--- src/rtl/bmc_heartbeat_monitor.sv ---
// bmc_heartbeat_monitor: qualifies the BMC heartbeat pin (BMC_GPIO0, ~1 Hz).
// The pin is synchronised and deglitched on the 1 ms tick. The monitor
// measures the rising-to-rising period in ms and reports the heartbeat as
// alive or lost to the BIOS failover FSM.
// Optional build macro: HB_STICKY_LOST_EN. When it is defined, ST_LOST is
// absorbing and only rst exits it.
module bmc_heartbeat_monitor #(
  parameter int DEGLITCH_MS   = 3,
  parameter int MIN_PERIOD_MS = 800,
  parameter int MAX_PERIOD_MS = 1200,
  parameter int GOOD_CNT      = 3,
  parameter int TIMEOUT_MS    = 120000
) (
  input  logic        clk,
  input  logic        rst,
  input  logic        ms_tick,
  input  logic        hb_in,
  output logic        hb_alive,
  output logic        hb_lost,
  output logic        lost_pulse,
  output logic [11:0] period_ms
);

  localparam int DGW = (DEGLITCH_MS < 1) ? 1 : $clog2(DEGLITCH_MS + 1);
  localparam logic [DGW-1:0] DG_LIM  = DGW'(DEGLITCH_MS);
  localparam logic [11:0]    MIN_P   = 12'(MIN_PERIOD_MS);
  localparam logic [11:0]    MAX_P   = 12'(MAX_PERIOD_MS);
  localparam logic [11:0]    PER_SAT = 12'(MAX_PERIOD_MS + 1);
  localparam logic [16:0]    TO_LIM  = 17'(TIMEOUT_MS);
  localparam logic [3:0]     GR_GOOD = 4'(GOOD_CNT);

  typedef enum logic [1:0] {
    ST_ACQUIRE = 2'd0,
    ST_ALIVE   = 2'd1,
    ST_LOST    = 2'd2
  } state_e;

  logic           sync1_q, hb_s_q;
  logic           filt_q, filt_d;
  logic [DGW-1:0] dg_cnt_q, dg_cnt_d;
  logic           rise_q, rise_d;
  logic [11:0]    per_cnt_q, per_cnt_d;
  logic           first_seen_q, first_seen_d;
  logic [11:0]    period_q, period_d;
  logic [16:0]    sil_cnt_q, sil_cnt_d;
  logic [3:0]     good_run_q, good_run_d;
  state_e         state_q, state_d;
  logic           hb_alive_q, hb_lost_q, lost_pulse_q;
  logic           scored, in_range, good, bad, timeout;

  // Two-flop synchroniser for the asynchronous pin.
  always_ff @(posedge clk) begin
    if (rst) begin
      sync1_q <= 1'b0;
      hb_s_q  <= 1'b0;
    end else begin
      sync1_q <= hb_in;
      hb_s_q  <= sync1_q;
    end
  end

  // Deglitch: a new level must persist DEGLITCH_MS ticks before it is accepted.
  always_comb begin
    filt_d   = filt_q;
    dg_cnt_d = dg_cnt_q;
    if (hb_s_q == filt_q) begin
      dg_cnt_d = '0;
    end else if (dg_cnt_q == DG_LIM) begin
      filt_d   = ~filt_q;
      dg_cnt_d = '0;
    end else if (ms_tick) begin
      dg_cnt_d = dg_cnt_q + DGW'(1);
    end
    rise_d = filt_d & ~filt_q;
  end

  // Period measurement, scoring, and the silence counter.
  always_comb begin
    in_range     = (per_cnt_q >= MIN_P) && (per_cnt_q <= MAX_P);
    scored       = rise_q & first_seen_q;
    good         = scored & in_range;
    bad          = scored & ~in_range;
    timeout      = (sil_cnt_q == TO_LIM);
    first_seen_d = first_seen_q | rise_q;
    period_d     = scored ? per_cnt_q : period_q;
    per_cnt_d    = per_cnt_q;
    if (rise_q)
      per_cnt_d = '0;
    else if (ms_tick && (per_cnt_q < PER_SAT))
      per_cnt_d = per_cnt_q + 12'd1;
    sil_cnt_d = sil_cnt_q;
    if (good)
      sil_cnt_d = '0;
    else if (ms_tick && (sil_cnt_q < TO_LIM))
      sil_cnt_d = sil_cnt_q + 17'd1;
  end

  // Datapath registers for the filter, the edge detector and the counters.
  always_ff @(posedge clk) begin
    if (rst) begin
      filt_q       <= 1'b0;
      dg_cnt_q     <= '0;
      rise_q       <= 1'b0;
      per_cnt_q    <= '0;
      first_seen_q <= 1'b0;
      period_q     <= '0;
      sil_cnt_q    <= '0;
    end else begin
      filt_q       <= filt_d;
      dg_cnt_q     <= dg_cnt_d;
      rise_q       <= rise_d;
      per_cnt_q    <= per_cnt_d;
      first_seen_q <= first_seen_d;
      period_q     <= period_d;
      sil_cnt_q    <= sil_cnt_d;
    end
  end

  // Next-state logic. A good period always beats timeout in the same cycle.
  always_comb begin
    state_d    = state_q;
    good_run_d = good_run_q;
    case (state_q)
      ST_ACQUIRE: begin
        if (good) begin
          good_run_d = good_run_q + 4'd1;
          if (good_run_q + 4'd1 >= GR_GOOD) state_d = ST_ALIVE;
        end else begin
          if (bad) good_run_d = '0;
          if (timeout) state_d = ST_LOST;
        end
      end
      ST_ALIVE: begin
        if (!good) begin
          if (bad) begin
            state_d    = ST_ACQUIRE;
            good_run_d = '0;
          end
          if (timeout) state_d = ST_LOST;
        end
      end
      ST_LOST: begin
`ifdef HB_STICKY_LOST_EN
        state_d = ST_LOST;
`else
        if (good) begin
          good_run_d = 4'd1;
          state_d    = (4'd1 >= GR_GOOD) ? ST_ALIVE : ST_ACQUIRE;
        end
`endif
      end
      default: begin
        state_d    = ST_ACQUIRE;
        good_run_d = '0;
      end
    endcase
  end

  // FSM state and its registered output decodes.
  always_ff @(posedge clk) begin
    if (rst) begin
      state_q      <= ST_ACQUIRE;
      good_run_q   <= '0;
      hb_alive_q   <= 1'b0;
      hb_lost_q    <= 1'b0;
      lost_pulse_q <= 1'b0;
    end else begin
      state_q      <= state_d;
      good_run_q   <= good_run_d;
      hb_alive_q   <= (state_d == ST_ALIVE);
      hb_lost_q    <= (state_d == ST_LOST);
      lost_pulse_q <= (state_d == ST_LOST) && (state_q != ST_LOST);
    end
  end

  assign hb_alive   = hb_alive_q;
  assign hb_lost    = hb_lost_q;
  assign lost_pulse = lost_pulse_q;
  assign period_ms  = period_q;

endmodule

--- config.mk ---
export PLATFORM = ihp-sg13g2
export DESIGN_NAME = bmc_heartbeat_monitor
export DESIGN_NICKNAME = d
export VERILOG_FILES = /design/src/rtl/bmc_heartbeat_monitor.sv
export SDC_FILE = /design/constraint.sdc
export NUM_CORES = 1
export LEC_CHECK = 0
export BUFFER_PORTS_ARGS = -buffer_cell sg13g2_buf_2
export CELL_PAD_IN_SITES_DETAIL_PLACEMENT = 0
export CELL_PAD_IN_SITES_GLOBAL_PLACEMENT = 1
export CORE_MARGIN = 20
export CORE_UTILIZATION = 45
export CTS_BUF_LIST = sg13g2_buf_4
export DETAILED_ROUTE_END_ITERATION = 8
export GPL_ROUTABILITY_DRIVEN = 0
export PLACE_DENSITY_LB_ADDON = 0.2
export SLEW_MARGIN = 20
export SYNTH_ARGS = -nofsm -noshare
export SYNTH_HDL_FRONTEND = slang
export SYNTH_SLANG_ARGS = --single-unit
--- constraint.sdc ---
create_clock -name clk -period 1.35 [get_ports clk]
set_clock_uncertainty 0.2 [all_clocks]
set_input_delay 0.0675 -clock clk [delete_from_list [all_inputs] [get_ports clk]]
set_output_delay 0.0675 -clock clk [all_outputs]
set_load 0.1 [all_outputs]
; After elaboration in Yosys (flattened, before gate mapping)
; Cells that the tools add are included.
[classes]
n_lt_le_gt_ge = 5
bitwise = 7
n_div = 0
add_sub_neg = 4
multipliers = 0
n_shift = 0
mux = 15
reduce_logical = 9
n_eq_ne = 10
[ops]
columns = op, count
row1 = "adder 17 x 1 -> 17 bit, second input constant", 1
row2 = "equality test 17 bit, second input constant", 1
row3 = "< comparator 17 bit, second input constant", 1
row4 = 2-to-1 mux 4 bit, 4
row5 = 2-to-1 mux 2 bit, 7
row6 = "adder 12 x 1 -> 12 bit, second input constant", 1
row7 = ">= comparator 12 x 10 -> 1 bit, second input constant", 1
row8 = "<= comparator 12 x 11 -> 1 bit, second input constant", 1
row9 = "< comparator 12 x 11 -> 1 bit, second input constant", 1
row10 = case mux 4 bit (3 select lines), 1
row11 = "equality test 2 bit, second input constant", 3
row12 = "!= test 2 bit, second input constant", 3
row13 = case mux 2 bit (3 select lines), 1
row14 = "adder 4 x 1 -> 4 bit, second input constant", 1
row15 = bitwise AND 1 bit, 4
row16 = "equality test 2 x 1 -> 1 bit, second input constant", 2
row17 = ">= comparator 4 x 2 -> 1 bit, second input constant", 1
row18 = logical AND 1 bit, 4
row19 = OR reduction 2 bit, 2
row20 = OR reduction 3 bit, 1
row21 = "adder 2 x 1 -> 2 bit, second input constant", 1
row22 = zero test 2 bit, 1
row23 = 2-to-1 mux 1 bit, 2
row24 = NOT 1 bit, 2
row25 = 3 further kinds, 3
[word_totals]
mem_count = 0
wordCells = 64
ff_bits = 57
mem_bits_rw = 0
romBits = 0
latchBits = 0
out_inout_bits = 15
input_bits = 4

; Longest topological paths before layout
; Gate-level depths: netlist of the first run.
[depth]
word_depth = 10
depth_mapped = 8

; Least setup slack after synthesis of the first run
; OpenSTA, ideal clock, no wires.
[synth_path]
path_type = register to register
start = register per_cnt_q[0]
end = register good_run_q[3]
arrival_time_ps = 970
setup_slack_ps = 58
t_required_ps = 1028
stages_incl_launch_ff = 9
setup_time_ps = 122
path_cell_list = dfrbpq_1 -> nor4_2 -> or2_1 -> a21oi_2 -> nor2_2 -> or2_1 -> buf_8 -> buf_8 -> o21ai_1
[synth_between]
elab_chain_cells = 7
[synth_rtl]
columns = element, line
row1 = from (decl), 42  ; logic [11:0] per_cnt_q, per_cnt_d;
row2 = from (signal assigned), 112  ; per_cnt_q <= per_cnt_d;
row3 = >= comparator 12 x 10 -> 1 bit or <= comparator 12 x 11 -> 1 bit (tied branches), 79  ; in_range = (per_cnt_q >= MIN_P) && (per_cnt_q <= MAX_P);
row4 = logical AND 1 bit *, 79
row5 = NOT 1 bit, 82  ; bad = scored & ~in_range;
row6 = bitwise AND 1 bit, 82
row7 = 2-to-1 mux 4 bit, -
row8 = 2-to-1 mux 4 bit (on tied branches), -
row9 = case mux 4 bit (3 select lines), 123  ; case (state_q)
row10 = to (signal assigned), 169  ; good_run_q <= good_run_d;
row11 = to (decl), 46  ; logic [3:0] good_run_q, good_run_d;
; Every way passes the cells marked *; elsewhere a longest branch is shown, timed or not. The select of a mux whose other input is x is not followed.
; A chain may end at the register's enable or synchronous reset.

; Final worst setup path of the first run
[layout_path]
start = input port ms_tick
end = register sil_cnt_q[13]
[layout_between]
elab_chain_cells = 1
[layout_rtl]
columns = element, line
row1 = from (decl), 16  ; input logic ms_tick,
row2 = logical AND 1 bit, 94  ; else if (ms_tick && (sil_cnt_q < TO_LIM))
row3 = to (signal assigned), 115  ; sil_cnt_q <= sil_cnt_d;
row4 = to (decl), 45  ; logic [16:0] sil_cnt_q, sil_cnt_d;
; No other way between the ends.

==> metrics.txt, run 1 <==
status=finished, final reports clean; Die Wd=147 µm; setup violators final=0; Antenna Cells=0; achievable frequency=747 MHz; antenna-violating nets left=0; endpoints failing hold=0; clk root buf=buf_4; Pins Over Slew Limit=0; Syn. warnings=1; Buf/Inv on CP=4; slew margin rel.=0.913; Synth Instances=311; number of synthesized register bits=55; Seq/Total Area, Yosys=0.523; DR iter-0 viols=139; share of Yosys cell area claimed by the top area cell type=0.523; worst-path cell chain=dlygate4sd3_1 > buf_2 > inv_2 > nor3_1 > a21oi_2 > buf_2 > nor4_2 > xnor2_1 > nor2_1; share of layout cells above drive strength 1=0.169; hpwl dp=6.08 mm; Critical Path AT=1260 ps; tap cells=0; largest net degree at the start of global routing=9; leakage power=306 nW; r2r setup slk=10 ps; Worst Setup Path Type=in2reg; power per cell area=462 nW/µm²; CP max-delay cell=dlygate4sd3_1; vias in the first global route=2353; RSZ-0062 raised after global routing=yes; Distinct cells, synth=33; I/O pin cnt=19; Vias=2341; Metal4 Use GR=0; simple-gate share of the synthesized area=0.284; minimum clock period=1340 ps; xor/xnor share of the synthesized area=0.0761; CTS sink cnt=55; CTS H-tree lvls=3; CP Max Fanout=4; nets=443; Residual DRC=0; Startpoint Class=primary input; core area=10900 µm²; most frequent CP cell=buf_2; Critical Path End Type=register; Slew @ Worst Pin=218 ps; CTS tree=built; MaxCap Viol Count=0; Congestion Overflow GR=0; Layout area overhead=22.6%; hold_ws=66.3 ps; max-fanout violation count=0; Metal3 usage=0.0903; Avg Inst Size Synth=16.6 µm²; first-pass GRT wire length=13.2 mm; post-synthesis mux area share=0; DP Cell Count=416; Placement Rows=27; Initial Util=0.474; area leader, netlist=dfrbpq_1; Die Footprint=21600 µm²; final period utilization=0.991; die height=147 µm; Most Used Layer, Global Route=Metal2; clock latency on the worst-skew pair=230 ps; synth top area cells=dfrbpq_1 (52%), nor2_1 (5.9%), nand2_1 (5.6%); post-synthesis compound-gate area fraction=0.0750; Post-Syn Area=5150 µm²; CP required=1280 ps; Max clock buf depth=2; CTS Buf Count=9; GRT Metal2 Usage=0.124; average wire per standard cell=18.8 µm; largest family of logic cells by synthesized area=simple AND/OR/NAND/NOR gates; peak supply drop=0.00956 V; DRT Pass-1 Iters=4; filler-free cell count of the finished design=438; Hold Path Class=reg2reg; CTS clk-pin slew, worst paths=50 ps; CP top delay family=buffers and inverters; I/O Buffers=18; vias per cell=5.34; Detailed Route WL=8.24 mm; initial antenna violation count=0; slowest stage delay, CP=340 ps; Tot GR Track Use=0.0527
==> worst paths after layout <==
kind	from	endpoint	cells past startpoint
min reg2reg	sync1_q	hb_s_q	1
min	sync1_q	hb_s_q	1
max	ms_tick	sil_cnt_q[13]	9
max reg2reg	per_cnt_q[9]	good_run_q[1]	7
==> cells in the final DEF (no fill, tap or decap), types with 5 or more instances in the layout <==
master / synthesis / final
inv_1: 13 / 14
or2_1: 10 / 10
nand2b_1: 5 / 5
nor2b_1: 5 / 5
nand3_1: 10 / 10
buf_4: 0 / 12
buf_1: 6 / 41
xnor2_1: 17 / 17
nor2_1: 42 / 39
tiehi: 1 / 55
and2_1: 5 / 5
nand2_1: 40 / 39
xor2_1: 10 / 10
nand4_1: 11 / 11
buf_2: 2 / 27
nor4_1: 12 / 5
nor4_2: 3 / 10
o21ai_1: 7 / 7
nor3_1: 13 / 10
dfrbpq_1: 55 / 46
a21oi_1: 21 / 20
dfrbpq_2: 0 / 9
==> stage by stage <==
| step | setup TNS [ps] | cell area, µm² | setup WS, ps | utilization | power [mW] |
|---|---|---|---|---|---|
| global placement | -22.8 | 5910 | -17.6 | 0.543 | 2.35 |
| CTS | 0 | 6130 | 3.08 | 0.564 | 2.94 |
| detailed placement | -46.0 | 5910 | -44.4 | 0.543 | 2.35 |
| floorplan | 0 | 5540 | 58.1 | - | 2.33 |
| finish | 0 | 6320 | 11.5 | 0.581 | 2.92 |
| global route | -1150 | 6320 | -54.5 | 0.581 | 3.01 |
==> synth_stat cells <==
cell type  count
nand2b_1       5
inv_1         13
xnor2_1       17
inv_2          1
nor4_1        12
nor2_1        42
o21ai_1        7
or2_1         10
a22oi_1        1
xor2_1        10
nand2_2        1
nand4_1       11
nand3_1       10
and3_1         1
and4_1         1
and4_2         1
buf_2          2
a21o_1         5
nand2_1       40
or3_1          1
and2_1         5
nor3_1        13
nor2b_1        5
a221oi_1       1
tiehi          1
buf_1          6
nor2_2         1
dfrbpq_1      55
a21oi_2        3
nand3b_1       3
nor4_2         3
buf_8          3
a21oi_1       21
==> sequential cells by signal, indices dropped and copies added, names as in the netlist <==
| signal | flops |
|---|---|
| lost_pulse | 1 |
| dg_cnt_q | 2 |
| per_cnt_q | 12 |
| hb_s_q | 1 |
| first_seen_q | 1 |
| sil_cnt_q | 17 |
| filt_q | 1 |
| period_ms | 12 |
| good_run_q | 4 |
| rise_q | 1 |
| sync1_q | 1 |
| state_q | 2 |
==> area by class of cell <==
type,count,area [µm²]
Fill cell,607,4560
Sequential cell,55,2710
Multi-Input combinational cell,230,2360
Timing Repair Buffer,74,635
Tie cell,55,399
Clock buffer,9,131
Inverter,14,78.0
Clock inverter,1,5.44
==> power breakdown <==
part	internal (mW)	switching, mW	total [mW]
sequential	2.22	0.00861	2.23
combinational	0.0413	0.0663	0.108
clock	0.248	0.335	0.584
==> repair_timing <==
action,CTS,global route
setup buffers,3,6
hold buffers,3,0
hold endpoints to repair,13,0
setup endpoints to repair,3,31
resized for setup,2,31
pin swaps,2,19
==> cells by family (layout without fill, tap and decap cells) <==
family          Yosys count  in the layout
buf+inv                  25             98
flops                    55             55
compound gates           38             38
other cells               1             55
xor+xnor                 27             27
simple gates            165            165
==> per-layer routing <==
metal,share of wire,up-vias,routed length (µm)
Metal5,0.00097,-,8
Metal2,0.51,994,4200
Metal3,0.46,44,3800
Metal1,-,1300,-
Metal4,0.027,3,223
==> worst reg2reg max path, delay by kind of cell, from the launching register on <==
kind	cells	stage delay, ps
AO/OA/AOI/OAI	4	420
buffers and inverters	1	90
flip-flops	1	200
AND/OR/NAND/NOR	2	310
No activity file was read; power rests on OpenSTA's default activity.
==> inputs of run 2 (changes only) <==
Settings changed: CORE_ASPECT_RATIO from default to 1.25.
==> run 2 against run 1 <==
Against the previous run: the flow now finishes with violations (negative setup slack); largest cell class unchanged; flip-flop and latch count is the same; first-iteration DRC count grew 28%; cell count grew 1.6%; critical endpoint is now good_run_q[3]; routed wire length grew 4.7%; non-clock buffer count grew 7; hold slack gained 0.91 ps; fmax shrank 1.2%; clock-buffer cell count is the same.
==> metrics.txt, run 2 (synthesis gave the netlist of run 1 again) <==
status=complete, but fails checks; violated checks=negative setup slack; CTS tree=built; Antenna Cells=0; leakage power=297 nW; I/O pin cnt=19; hpwl dp=6.52 mm; most frequent cells in the layout=tiehi (55), buf_1 (45), dfrbpq_1 (44); DRT Pass-1 Iters=4; core area=10800 µm²; clock latency on the worst-skew pair=240 ps; Detailed Route WL=8.62 mm; filler-free cell count of the finished design=445; endpoints failing hold=0; Seq pwr share=0.761; Comb pwr share=0.040; clk root buf=buf_4; vias per cell=5.25; Metal2 WL=5.36 mm; DR iter-0 viols=178; die height=160 µm; slew margin rel.=0.913; final period utilization=1.00; initial antenna violation count=0; Sw Ratio=0.141; vias in the first global route=2395; RSZ-0062 raised after global routing=yes; final worst setup slack=-5.30 ps; CTS sink cnt=55; Die Footprint=21700 µm²; power per cell area=455 nW/µm²; CTS H-tree lvls=3; tap cells=0; Vias=2337; peak supply drop=0.00450 V; Initial Util=0.476; DP Cell Count=421; Hold Path Class=reg2reg; Metal4 WL post-DR=100 µm; average wire per standard cell=19.4 µm; Switch Pwr=0.413 mW; CTS clk-pin slew, worst paths=50 ps; Pins Over Slew Limit=0; Layout area overhead=25.0%; antenna-violating nets left=0; fillers=597; Die Wd=136 µm; share of layout cells above drive strength 1=0.189; Clk pwr share=0.199; Power, Total=2.93 mW; Critical Path AT=1270 ps; Congestion Overflow GR=0; Worst Setup Path Type=reg2reg; CP Max Fanout=4; Tot GR Track Use=0.0573; I/O Buffers=18; first-pass GRT wire length=14.1 mm; Placement Rows=30; Residual DRC=0; Internal=2.51 mW; Slew @ Worst Pin=219 ps; setup violators final=5; max reg flops=17; achievable frequency=738 MHz; minimum clock period=1360 ps; max-fanout violation count=0; largest net degree at the start of global routing=9; CP required=1260 ps; Max clock buf depth=2; CTS Buf Count=9; Critical Path End Type=register; MaxCap Viol Count=0; most common cell after layout, fill and taps aside=tiehi; Biggest register=sil_cnt_q; DR WL Metal3=3.16 mm; Startpoint Class=register; nets=450
[run 2: changes by cell type in the layout (fill, tap and decap cells not counted), sizes merged]
| cell | change |
|---|---|
| buf | +5 |
| dlygate4sd3 | +2 |
[run 2: power by group through the flow]
stage	clock [mW]	sequential, mW	combinational, mW
finish	0.582	2.23	0.117
global route	0.673	2.23	0.131
CTS	0.611	2.23	0.104
detailed placement	0	2.26	0.0946
global placement	0	2.26	0.0940
floorplan	0	2.26	0.0689
[run 2: cell type report]
cell class / instances / area, µm² / share of cell area
tie cells: 55 / 399 / 0.0620
clock inverters: 1 / 5.44 / 0.000845
multi-input cells: 230 / 2400 / 0.373
inverters: 14 / 78.0 / 0.0121
flip-flops and latches: 55 / 2710 / 0.422
repair buffers: 81 / 709 / 0.110
clock buffers: 9 / 131 / 0.0203
[run 2: worst paths after layout]
check	from	end	slack, ps	depth (start not counted)
max	per_cnt_q[6]	good_run_q[3]	-5	8
max reg2reg	per_cnt_q[6]	good_run_q[3]	-5	8
min	sync1_q	hb_s_q	70	1
min reg2reg	sync1_q	hb_s_q	70	1
[run 2: stage by stage]
stage	hold WS (ps)	setup slack (ps)	cell area (µm²)	TNS, ps	utilization
2_1_floorplan	-42.4	58.1	5540	0	-
3_3_place_gp	20.8	-20.0	5940	-20.0	0.548
3_5_place_dp	23.5	-27.1	5940	-30.6	0.548
4_1_cts	68.0	0.759	6200	0	0.572
5_1_grt	90.0	-89.3	6440	-1580	0.594
6_report	67.2	-5.30	6440	-19.0	0.594
[run 2: repair_timing]
| item | 4_1_cts | 5_1_grt |
|---|---|---|
| setup endpoints to repair | 7 | 34 |
| hold endpoints to repair | 16 | 0 |
| hold buffers | 5 | 0 |
| resized for setup | 4 | 40 |
| setup buffers | 2 | 8 |
| pin swaps | 6 | 25 |
[run 2: per-layer routing]
layer / global-route usage / share of wire / vias up
Metal5: 0 / 0 / -
Metal2: 0.156 / 0.62 / 997
Metal1: - / - / 1312
Metal3: 0.0808 / 0.37 / 28
Metal4: 0 / 0.012 / 0
[run 2: critical path, cell delays in order, from the launching register on]
cell and delay [ps]:
dfrbpq_1 210, nor3_1 180, nor4_2 70, buf_2 90, a21oi_2 80, nor2_2 50, or2_2 170, buf_2 100
o21ai_1 80
==> inputs of run 3 (changes only) <==
Settings changed: ABC_AREA from default to 1, CORE_UTILIZATION 45 to 44, PLACE_DENSITY from default to 0.9, PLACE_DENSITY_LB_ADDON 0.2 to default, SETUP_SLACK_MARGIN from default to 0.02.
==> run 3 against run 2 <==
Against the previous run: the flow still finishes with violations (negative setup slack); fmax is 5.9% lower; cell area rose by 5.0%; sequential share of layout area shrank 1.9 points; routed wire length increased by 9.6%; highest routed layer unchanged.
==> metrics.txt, run 3 <==
status=complete, but fails checks; violated checks=negative setup slack; Distinct cells, synth=26; share of Yosys cell area claimed by the top area cell type=0.532; top cells by count, synth=dfrbpq_1 (55), nor2_1 (42), nand2_1 (38), inv_1 (37), nor3_1 (30); final instance area=6760 µm²; Critical Path End Type=register; Max clock buf depth=2; number of synthesized register bits=55; CTS Buf Count=9; Metal4 WL post-DR=295 µm; slew margin rel.=0.911; vias in the first global route=2442; DR WL Metal3=3.32 mm; clk root buf=buf_4; leakage power=308 nW; fillers=611; CTS tree=built; slowest stage delay, CP=200 ps; most common cell in the synthesized netlist=dfrbpq_1; Die Footprint=21800 µm²; clock latency on the worst-skew pair=240 ps; Biggest register=sil_cnt_q; I/O Buffers=18; CP top delay family=simple AND/OR/NAND/NOR gates; Synth Instances=333; Pins Over Slew Limit=0; peak supply drop=0.00440 V; worst-path cell chain=inv_4 > nand2_2 > o21ai_1 > buf_1 > nand3_1 > nand2_1 > nand2_2 > buf_1 > nand2_2 > nand2_2 > o21ai_1 > a21oi_1; core area=11200 µm²; Die Wd=136 µm; filler-free cell count of the finished design=501; MaxCap Viol Count=0; most common cell after layout, fill and taps aside=buf_1; share of layout cells above drive strength 1=0.265; first-pass GRT wire length=14.6 mm; die height=160 µm; most frequent CP cell=nand2_2; nets=506; Vias=2550; max-fanout violation count=0; RSZ-0062 raised after global routing=yes; setup violators final=20; antenna-violating nets left=0; synth top area cells=dfrbpq_1 (53%), nor2_1 (6.0%), nand2_1 (5.4%); area leader, netlist=dfrbpq_1; Antenna Cells=0; Detailed Route WL=9.45 mm; Tot GR Track Use=0.0594; tap cells=0; Initial Util=0.453; worst slack, placed=-94.0 ps; Residual DRC=0; DRT Pass-1 Iters=4; top layer in use=Metal4; Seq/Total Area, Yosys=0.532; CP Max Fanout=4; Worst Setup Path Type=reg2reg; Layout area overhead=33.4%; endpoints failing hold=0; power per cell area=434 nW/µm²; Buf/Inv on CP=3; Avg Inst Size Synth=15.2 µm²; achievable frequency=694 MHz; average wire per standard cell=18.9 µm; initial antenna violation count=0; hpwl dp=6.88 mm; final period utilization=1.07; vias per cell=5.09; DR iter-0 viols=128; CTS clk-pin slew, worst paths=50 ps; CTS H-tree lvls=3; Slew @ Worst Pin=222 ps; Metal2 WL=5.83 mm; DP Cell Count=450; Placement Rows=31; Congestion Overflow GR=0; I/O pin cnt=19; CP required=1270 ps; minimum clock period=1440 ps; Syn. warnings=1; Critical Path AT=1360 ps; final worst setup slack=-90.5 ps; Post-synth top flop=dfrbpq_1; Post-Syn Area=5070 µm²; DP Area=5950 µm²; most frequent cells in the layout=buf_1 (73), tiehi (55), dfrbpq_1 (41); CTS sink cnt=55; CP max-delay cell=dfrbpq_2; Startpoint Class=register; max reg flops=17; largest net degree at the start of global routing=9; Hold Path Class=in2reg
run 3: cell count changes after synthesis, sizes merged, moves of 5 or more:
cell,previous run,this run
inv,14,47
nand3,10,16
o21ai,7,22
nor2,43,48
nor4,15,1
xnor2,17,3
a21oi,24,29
xor2,10,3
nand2,41,48
or2,10,0
nor3,13,36
nand4,11,5
buf,11,6
run 3: logic make-up after synthesis:
group / after synthesis / share of synthesized area
buffers and inverters: 53 / 0.0670
AND/OR/NAND/NOR: 166 / 0.287
flip-flops: 55 / 0.532
other: 1 / 0.00143
XOR/XNOR: 6 / 0.0172
AO/OA/AOI/OAI: 52 / 0.0960
run 3: area by class of cell:
cell class | instances | area [µm²] | area share
clock buffers | 9 | 131 | 0.0193
clock inverters | 1 | 5.44 | 0.000805
inverters | 47 | 301 | 0.0446
multi-input cells | 224 | 2220 | 0.329
flip-flops and latches | 55 | 2720 | 0.402
tie cells | 55 | 399 | 0.0591
repair buffers | 110 | 980 | 0.145
run 3: worst min-delay path: stages:
cell and delay, ps:
buf_2 70, inv_1 80, buf_1 130, o21ai_1 50, a21oi_1 30
run 3: through the flow:
| stage | setup TNS (ps) | power [mW] | utilization | hold slack (ps) |
|---|---|---|---|---|
| 3_5_place_dp | -279 | 2.33 | 0.532 | 29.2 |
| 3_3_place_gp | -81.2 | 2.32 | 0.532 | 32.0 |
| 4_1_cts | -115 | 2.92 | 0.569 | 5.06 |
| 5_1_grt | -4080 | 3.02 | 0.604 | 47.0 |
| 6_report | -779 | 2.93 | 0.604 | 24.4 |
| 2_1_floorplan | 0 | 2.30 | - | -42.4 |
run 3: metal layers:
| metal | GRT usage | vias to the layer above |
|---|---|---|
| Metal3 | 0.0763 | 48 |
| Metal5 | 0 | - |
| Metal1 | - | 1403 |
| Metal4 | 0 | 0 |
| Metal2 | 0.171 | 1099 |
run 3: report_power, final:
part / switching [mW] / internal, mW
combinational: 0.0751 / 0.0503
sequential: 0.00572 / 2.21
clock: 0.338 / 0.248
run 3: worst paths after layout:
path           startpoint       endpoint  slack, ps  cells after the start
max          per_cnt_q[0]  good_run_q[0]        -90                     12
min                   rst  period_ms[10]         20                      5
max reg2reg  per_cnt_q[0]  good_run_q[0]        -90                     12
min reg2reg       sync1_q         hb_s_q         70                      1
run 3: what timing repair did:
action,4_1_cts,5_1_grt
resized for setup,25,47
hold endpoints to repair,17,0
setup endpoints to repair,19,36
pin swaps,9,22
hold buffers,8,0
cloned,0,0
setup buffers,10,25
